$ cat src/rtl/ft232h_traffic_gen_pkg.sv
// rtl/ft232h_traffic_gen_pkg.sv - shared encodings and LFSR taps for the ft232h traffic generator
`timescale 1ns/1ps
package ft232h_traffic_gen_pkg;

  typedef enum logic [1:0] {
    PAT_CNT   = 2'd0,
    PAT_LFSR  = 2'd1,
    PAT_CONST = 2'd2,
    PAT_RSVD  = 2'd3
  } pattern_t;

  typedef enum logic [1:0] {
    S_IDLE = 2'd0,
    S_WR   = 2'd1,
    S_RD   = 2'd2,
    S_DONE = 2'd3
  } state_t;

  localparam logic [31:0] LFSR_TAPS_8  = 32'h0000_00B8;
  localparam logic [31:0] LFSR_TAPS_16 = 32'h0000_B400;
  localparam logic [31:0] LFSR_TAPS_32 = 32'h8020_0003;

  // Right-shifting Galois masks giving maximal-length sequences.
  function automatic logic [31:0] lfsr_taps(input int width);
    case (width)
      16:      return LFSR_TAPS_16;
      32:      return LFSR_TAPS_32;
      default: return LFSR_TAPS_8;
    endcase
  endfunction

endpackage

$ cat src/rtl/ft232h_pattern_gen.sv
// rtl/ft232h_pattern_gen.sv - counter / LFSR / constant payload source
`timescale 1ns/1ps
module ft232h_pattern_gen
  import ft232h_traffic_gen_pkg::*;
#(
  parameter int          PAYLOAD_W = 8,
  parameter int          SEED      = 1,
  parameter logic [31:0] CONST_VAL = 32'hA5
) (
  input  logic                 sysclk,
  input  logic                 rst_n,
  input  logic                 load,
  input  logic                 step,
  input  logic [1:0]           sel,
  output logic [PAYLOAD_W-1:0] value
);

  localparam logic [31:0]          TAPS_FULL = lfsr_taps(PAYLOAD_W);
  localparam logic [PAYLOAD_W-1:0] TAPS      = TAPS_FULL[PAYLOAD_W-1:0];
  localparam logic [PAYLOAD_W-1:0] SEED_V    = PAYLOAD_W'(SEED);
  localparam logic [PAYLOAD_W-1:0] CONST_V   = CONST_VAL[PAYLOAD_W-1:0];

  logic [PAYLOAD_W-1:0] cnt;
  logic [PAYLOAD_W-1:0] lfsr;

  // Both sequences run together so sel only picks which one is presented.
  always_ff @(posedge sysclk or negedge rst_n) begin
    if (!rst_n) begin
      cnt  <= '0;
      lfsr <= SEED_V;
    end else if (load) begin
      cnt  <= '0;
      lfsr <= SEED_V;
    end else if (step) begin
      cnt  <= cnt + PAYLOAD_W'(1);
      lfsr <= (lfsr >> 1) ^ (lfsr[0] ? TAPS : '0);
    end
  end

  always_comb begin
    case (sel)
      PAT_LFSR:  value = lfsr;
      PAT_CONST: value = CONST_V;
      default:   value = cnt;
    endcase
  end

endmodule

$ cat src/rtl/ft232h_traffic_gen.sv
// rtl/ft232h_traffic_gen.sv - Avalon-MM write/read-check traffic generator for the ft232h FIFO core
`timescale 1ns/1ps
module ft232h_traffic_gen
  import ft232h_traffic_gen_pkg::*;
#(
  parameter int          DATA_W    = 32,
  parameter int          PAYLOAD_W = 8,
  parameter int          ADDR_W    = 8,
  parameter logic [7:0]  TX_ADDR   = 8'h01,
  parameter logic [7:0]  RX_ADDR   = 8'h00,
  parameter int          SEED      = 1,
  parameter logic [31:0] CONST_VAL = 32'hA5,
  parameter int          CNT_W     = 32
) (
  input  logic                 sysclk,
  input  logic                 rst_n,
  input  logic                 start,
  input  logic                 stop,
  input  logic                 tx_en,
  input  logic                 rx_en,
  input  logic [1:0]           pattern_sel,
  input  logic [15:0]          burst_len,
  output logic [ADDR_W-1:0]    avm_address,
  output logic                 avm_read,
  output logic                 avm_write,
  output logic [DATA_W-1:0]    avm_writedata,
  input  logic [DATA_W-1:0]    avm_readdata,
  input  logic                 avm_waitrequest,
  output logic                 busy,
  output logic                 done,
  output logic [CNT_W-1:0]     tx_count,
  output logic [CNT_W-1:0]     rx_count,
  output logic [CNT_W-1:0]     err_count,
  output logic [PAYLOAD_W-1:0] first_err
);

  state_t               state, state_nxt;
  logic                 gap;
  logic                 stop_pend;
  logic [1:0]           sel_r;
  logic [15:0]          blen_r;
  logic                 tx_en_r, rx_en_r;
  logic                 accept;
  logic                 wr_cpl, rd_cpl;
  logic                 cont, tx_more, rx_more;
  logic [PAYLOAD_W-1:0] tx_val, rx_exp, rx_pay;

  assign cont    = (blen_r == 16'd0);
  assign tx_more = tx_en_r && (cont || tx_count != CNT_W'(blen_r));
  assign rx_more = rx_en_r && (cont || rx_count != CNT_W'(blen_r));

  // Strobes are derived from registered state so an async reset drops them at once.
  assign avm_write     = (state == S_WR) && !gap;
  assign avm_read      = (state == S_RD) && !gap;
  assign avm_address   = (state == S_RD) ? ADDR_W'(RX_ADDR) : ADDR_W'(TX_ADDR);
  assign avm_writedata = avm_write ? DATA_W'(tx_val) : '0;
  assign wr_cpl        = avm_write && !avm_waitrequest;
  assign rd_cpl        = avm_read && !avm_waitrequest;
  assign rx_pay        = avm_readdata[PAYLOAD_W-1:0];

  always_ff @(posedge sysclk or negedge rst_n) begin
    if (!rst_n) state <= S_IDLE;
    else        state <= state_nxt;
  end

  // Direction and termination are decided in the idle cycle after each completion.
  always_comb begin
    state_nxt = state;
    accept    = 1'b0;
    case (state)
      S_IDLE: begin
        if (start) begin
          if (tx_en || rx_en) begin
            accept    = 1'b1;
            state_nxt = tx_en ? S_WR : S_RD;
          end else begin
            state_nxt = S_DONE;
          end
        end
      end
      S_WR, S_RD: begin
        if (gap) begin
          if ((cont && (stop_pend || stop)) || !(tx_more || rx_more)) state_nxt = S_DONE;
          else if (state == S_WR) state_nxt = rx_more ? S_RD : S_WR;
          else                    state_nxt = tx_more ? S_WR : S_RD;
        end
      end
      default: state_nxt = S_IDLE;
    endcase
  end

  always_ff @(posedge sysclk or negedge rst_n) begin
    if (!rst_n) begin
      gap       <= 1'b0;
      stop_pend <= 1'b0;
      sel_r     <= 2'd0;
      blen_r    <= 16'd0;
      tx_en_r   <= 1'b0;
      rx_en_r   <= 1'b0;
      busy      <= 1'b0;
      done      <= 1'b0;
      tx_count  <= '0;
      rx_count  <= '0;
      err_count <= '0;
      first_err <= '0;
    end else begin
      gap <= wr_cpl || rd_cpl;
      if (accept) begin
        sel_r     <= pattern_sel;
        blen_r    <= burst_len;
        tx_en_r   <= tx_en;
        rx_en_r   <= rx_en;
        stop_pend <= 1'b0;
        busy      <= 1'b1;
        done      <= 1'b0;
        tx_count  <= '0;
        rx_count  <= '0;
        err_count <= '0;
        first_err <= '0;
      end else if (state == S_IDLE && start) begin
        done <= 1'b0;
      end
      if ((state == S_WR || state == S_RD) && cont && stop) stop_pend <= 1'b1;
      if (wr_cpl) tx_count <= tx_count + CNT_W'(1);
      if (rd_cpl) begin
        rx_count <= rx_count + CNT_W'(1);
        if (rx_pay != rx_exp) begin
          if (err_count != '1) err_count <= err_count + CNT_W'(1);
          if (err_count == '0) first_err <= rx_pay;
        end
      end
      if (state == S_DONE) begin
        busy <= 1'b0;
        done <= 1'b1;
      end
    end
  end

  ft232h_pattern_gen #(.PAYLOAD_W(PAYLOAD_W), .SEED(SEED), .CONST_VAL(CONST_VAL)) u_tx_gen (
    .sysclk (sysclk),
    .rst_n  (rst_n),
    .load   (accept),
    .step   (wr_cpl),
    .sel    (sel_r),
    .value  (tx_val)
  );

  ft232h_pattern_gen #(.PAYLOAD_W(PAYLOAD_W), .SEED(SEED), .CONST_VAL(CONST_VAL)) u_rx_gen (
    .sysclk (sysclk),
    .rst_n  (rst_n),
    .load   (accept),
    .step   (rd_cpl),
    .sel    (sel_r),
    .value  (rx_exp)
  );

endmodule

$ cat config.mk
export PLATFORM = ihp-sg13g2
export DESIGN_NAME = ft232h_traffic_gen
export DESIGN_NICKNAME = d
export VERILOG_FILES = /design/src/rtl/ft232h_traffic_gen_pkg.sv /design/src/rtl/ft232h_pattern_gen.sv /design/src/rtl/ft232h_traffic_gen.sv
export SDC_FILE = /design/constraint.sdc
export NUM_CORES = 1
export LEC_CHECK = 0
export BUFFER_PORTS_ARGS = -buffer_cell sg13g2_buf_4
export CAP_MARGIN = 20
export CORE_AREA = 18 18 213 216
export CTS_CLUSTER_SIZE = 8
export DETAILED_ROUTE_END_ITERATION = 7
export DIE_AREA = 0 0 231 234
export GPL_ROUTABILITY_DRIVEN = 0
export PLACE_DENSITY = 0.74
export SLEW_MARGIN = 5
export SYNTH_ARGS = -nofsm -noshare
export SYNTH_HDL_FRONTEND = slang
export SYNTH_HIERARCHICAL = 1
export SYNTH_SLANG_ARGS = --single-unit
$ cat constraint.sdc
create_clock -name sysclk -period 2.35 [get_ports sysclk]
set_clock_uncertainty 0.15 [all_clocks]
set_input_delay 0.1175 -clock sysclk [delete_from_list [all_inputs] [get_ports sysclk]]
set_output_delay 0.1175 -clock sysclk [all_outputs]
set_load 0.03 [all_outputs]
[Word level (Yosys, flattened, before mapping)]
Cells that the tools add are included.
Operators by class
  $add $sub $neg: 5
  bitwise logic cells: 2
  multiplexer cells: 44
  div/mod/pow operators: 0
  order comparisons: 0
  equal/unequal tests: 11
  reduce and logical (&&, ||, !) cells: 31
  multipliers: 0
  shifts and indexed selects: 0
Operators by type and width (count)
  2-to-1 mux 32 bit: 7
  2-to-1 mux 8 bit: 15
  adder 32 x 1 -> 32 bit, second input constant: 3
  inequality test 32 x 16 -> 1 bit: 2
  zero test 32 bit: 1
  inequality test 32 bit, second input constant: 1
  one-hot mux 8 bit (2 select lines): 2
  adder 8 x 1 -> 8 bit, second input constant: 2
  zero test 16 bit: 1
  2-to-1 mux 2 bit: 8
  bitwise XOR 7 x 8 -> 8 bit: 2
  2-to-1 mux 1 bit: 11
  logical AND 1 bit: 10
  logical OR 1 bit: 8
  inequality test 8 bit: 1
  nonzero test 2 bit: 4
  equality test 2 bit, second input constant: 3
  equality test 2 x 1 -> 1 bit, second input constant: 2
  inequality test 2 bit, second input constant: 2
  one-hot mux 2 bit (2 select lines): 1
  zero test 1 bit: 3
  nonzero test 3 bit: 1
  zero test 2 bit: 1
  AND reduction 2 bit: 1
  OR reduction 2 bit: 1
Word-level totals
  latch bits: 0
  logic and storage cells: 110
  memories kept: 0
  RAM bits: 0
  ROM bits: 0
  flip-flop bits (word level): 162

[Logic depth before layout (Yosys ltp)]
  word-level depth: 9
  gate-level depth with buffers: 12
  depth with buffers taken out: 9

[Hierarchy]
Netlist, hierarchy kept.
By module, submodules not included
  ft232h_traffic_gen: cells an instance 777, area each 12845.8 um^2, instances 1, sequential area each 6368.5 um^2
  ft232h_pattern_gen: cells an instance 105, area each 1643.5 um^2, instances 2, sequential area each 783.8 um^2

[Worst setup path after synthesis]
No wires, ideal clock.
  path kind: register to register
  from: reg sel_r[1]
  to: reg first_err[0]
  path buffers: 2
  arrival time: 1.541 ns
  required time: 2.078 ns
  cell stages (with the launch flop): 12
  path slack: 0.537 ns
  library setup time: 0.122 ns
  cells stage by stage: dfrbpq_1 > buf_2 > mux2_1 > a22oi_1 > inv_1 > xnor2_1 > nand4_1 > o21ai_1 > or2_1 > or3_1 > buf_1 > mux2_1
On the way
  cells in the longest elaborated chain, start to end: 5
  elaborated cells on any way between the ends: 6
  those cells by class: 3 x eq/ne; 3 x mux
Ends and longest elaborated chain
  from (decl): line ft232h_traffic_gen.sv:40  | logic [1:0] sel_r;
  from (signal assigned): line ft232h_traffic_gen.sv:109  | sel_r <= pattern_sel;
  equality test 2 bit or equality test 2 x 1 -> 1 bit (tied branches): line ft232h_pattern_gen.sv:41  | case (sel)
  one-hot mux 8 bit (2 select lines) (*): line ft232h_pattern_gen.sv:41
  net rx_exp[4]: line ft232h_traffic_gen.sv:46  | logic [PAYLOAD_W-1:0] tx_val, rx_exp, rx_pay;
  inequality test 8 bit (*): line ft232h_traffic_gen.sv:127  | if (rx_pay != rx_exp) begin
  2-to-1 mux 8 bit (*): line ft232h_traffic_gen.sv:127
  2-to-1 mux 8 bit (*): line ft232h_traffic_gen.sv:125  | if (rd_cpl) begin
  to (signal assigned): line ft232h_traffic_gen.sv:129  | if (err_count == '0) first_err <= rx_pay;
  to (decl): line ft232h_traffic_gen.sv:34  | output logic [PAYLOAD_W-1:0] first_err
Mark *: on every way through the listed nets, which the timed path passes. The rest lies on a longest branch.
A chain may end at the register's enable or synchronous reset.

[Final worst setup path]
  from: reg sel_r[1]
  to: reg first_err[7]
Same word-level chain as after synthesis.

==> results.cfg <==
[worst_setup_path]
required_ps = 2450
timing.rr.start = sel_r[1]
cp_top_family = simple AND/OR/NAND/NOR gates
r2r_cells = 10
cp_slowest_cell = dfrbpq_1
cp_common_cell = mux2_1
worst_ep_arrival_time_ps = 2180
crit_type = reg2reg
cp-end-kind = flip-flop
worst-path-stages = 10
start_kind = flip-flop
cp_max_fo = 8
r2r_end = first_err[7]
slowest_delay_ps = 270
worstPathCellList = buf_2 -> mux2_1 -> a22oi_1 -> inv_1 -> xnor2_1 -> nand4_1 -> o21ai_1 -> or2_1 -> or3_1 -> mux2_1
rrSetupSlack_ps = 260
cp-startpoint = sel_r[1]
crit_buf_inv = 2

[sta]
slew_headroom_pct = 84.3
drv_fanout = 1
final.setup.tns_ps = 0
fin_crit_sh_pct = 88.8
final_hold_viol_count = 0
final.min_clock_period_ps = 2090
tightest_slew_ps = 394
max_freq_mhz = 479
setup_viol = 0
drv_slew = 0
rsz0062_at_grt = false

[clocking]
cts_resized = 0
cts_buffers = 49
cts_tree = done
clockBufferDepth = 3
htree_levels = 5
clock-root-buffer = buf_8
clk_latency_ps = 370
clk_pin_slew_ps = 30
cts.sinks = 162

[floorplanning]
fp.dieArea_um2 = 54100
chipWidth_um = 231
row_count = 52
coreArea_um2 = 38200
io_pins = 205
start_util_pct = 42.2
die_h_um = 234
taps = 0

[routing]
wl_um = 35400
metal4_length_um = 1080
highest_layer = Metal4
wire_per_inst_um = 28.6
drt-pass1-iter-count = 4
vias = 7734
wl_metal3_um = 15200
wl_metal2_um = 19100
vias_per_cell = 6.26
drt_iter0_drc = 420
drc = 0
ant_nets = 0

[yosys]
synthCells = 987
avgSynthCellArea_um2 = 16.3
synth-seq-cells = 162
syn_area_um2 = 16100
yosysWarnings = 5
yosysSeqAreaShare_pct = 49.2
ys.flop_type = dfrbpq_1
synth_cell_types = 36

[status]
violations = max-fanout violations
status = finished, violations left

[hold_path]
hold_depth = 2
holdPathEnd = stop_pend
hp-class = reg2reg
hold_start = stop_pend

[grt]
gr-usage-all-layers_pct = 8.58
grt_overflow_total = 0
antenna_found_initial = 0
grt_pass1_vias = 7717
grt_max_degree = 17
grt_first_pass_wirelength_um = 54800

[power]
power_mw = 9.65
powerDensity_nw_per_um2 = 474
p_leak_nw = 1260
irDropWorstVdd_uv = 7130

[run]
max_cap_viol_count = 0

[layout]
postLayoutCoreUtil_pct = 53.3
area_growth_pct = 26.3
drive_gt1_share_pct = 17.6
insertedDiodeCount = 0
nets = 1293

[placement]
numPortBuffers = 149
dp_hpwl_um = 27100
[kinds of logic (layout without fill, tap and decap cells)]
family,count (synthesis),count (layout),share of synthesized area (%)
xor+xnor,59,59,5.31
other cells,1,31,0.0450
buf+inv,144,363,6.58
compound gates,181,181,10.8
flops,162,162,49.2
mux,46,46,5.17
simple gates,394,394,22.9
[worst max-delay path by stage]
stage / endpoint / slack, ps
CTS: first_err[7] / 260
finish: first_err[7] / 260
global placement: first_err[2] / 300
global route: err_count[27] / 70
floorplan: first_err[0] / 540
detailed placement: first_err[7] / 270
[layer usage]
layer   up-vias  GRT usage [%]
Metal5        -              0
Metal4        0          0.203
Metal3      159           13.1
Metal2     3549           22.1
Metal1     4026              -
[stage by stage]
stage               setup WS [ps]  instance area, um^2  hold slack (ps)  cells
floorplan                     537                16400             64.5   1017
finish                        264                20400              138   1236
global route                 68.4                20400              134   1236
global placement              298                18300              121   1151
detailed placement            271                18300              133   1151
CTS                           263                20400              129   1236
[worst min-delay path, delay by kind of cell, from the launching register on]
| kind | cells | cell delay, ps |
|---|---|---|
| DFF | 1 | 170 |
| and+or+nand+nor | 1 | 40 |
| AOI/OAI and AO/OA | 1 | 40 |
[timing repair]
action                    4_1_cts  5_1_grt
hold endpoints to repair       47        0
setup buffers                   0        0
hold buffers                   34        0
[cell usage in the layout, fill, tap and decap left out, types with 33 or more instances in the layout]
cell type / netlist / routed
o21ai_1: 84 / 84
xor2_1: 36 / 36
nand3_1: 73 / 73
buf_1: 64 / 70
and2_1: 35 / 35
dfrbpq_1: 162 / 162
buf_4: 4 / 149
a21oi_1: 65 / 65
mux2_1: 46 / 46
buf_8: 3 / 33
dlygate4sd3_1: 0 / 34
nand2_1: 59 / 59
inv_1: 53 / 55
nor2_1: 58 / 58
[power by group]
group          total (mW)  internal (mW)  switching, mW
sequential           4.76           4.38          0.374
clock                2.92           2.02          0.896
combinational        1.98          0.934           1.05
total                9.65           7.34           2.32
[registers in the layout (all words and copies together), names as in the netlist]
register and flops:
err_count 32, rx_count 32, tx_count 32, blen_r 16, first_err 8, u_rx_gen/cnt 8, u_rx_gen/lfsr 8, u_tx_gen/cnt 8
u_tx_gen/lfsr 8, sel_r 2, state 2, busy 1, done 1, gap 1, rx_en_r 1, stop_pend 1
tx_en_r 1
[cell type report]
| class | count | area (um^2) |
|---|---|---|
| clock inverters | 2 | 10.9 |
| multi-input cells | 680 | 7130 |
| clock buffers | 49 | 1500 |
| inverters | 54 | 296 |
| tie cells | 31 | 225 |
| fillers | 2098 | 17800 |
| repair buffers | 258 | 3270 |
| flip-flops and latches | 162 | 7940 |
[synth_stat cells, drive strengths merged, types with 20 or more instances]
master  count  area [um^2]
nand4      30          327
a21oi      65          590
o21ai      84          762
inv        54          296
xor2       36          523
buf        90          766
a22oi      20          217
xnor2      23          334
nor4       35          425
nor2       62          464
nand3      73          662
nand2      60          439
mux2       46          835
nor2b      20          189
and2       35          318
dfrbpq    162         7940
nor3       26          250
(Power assumes the default switching activity.)
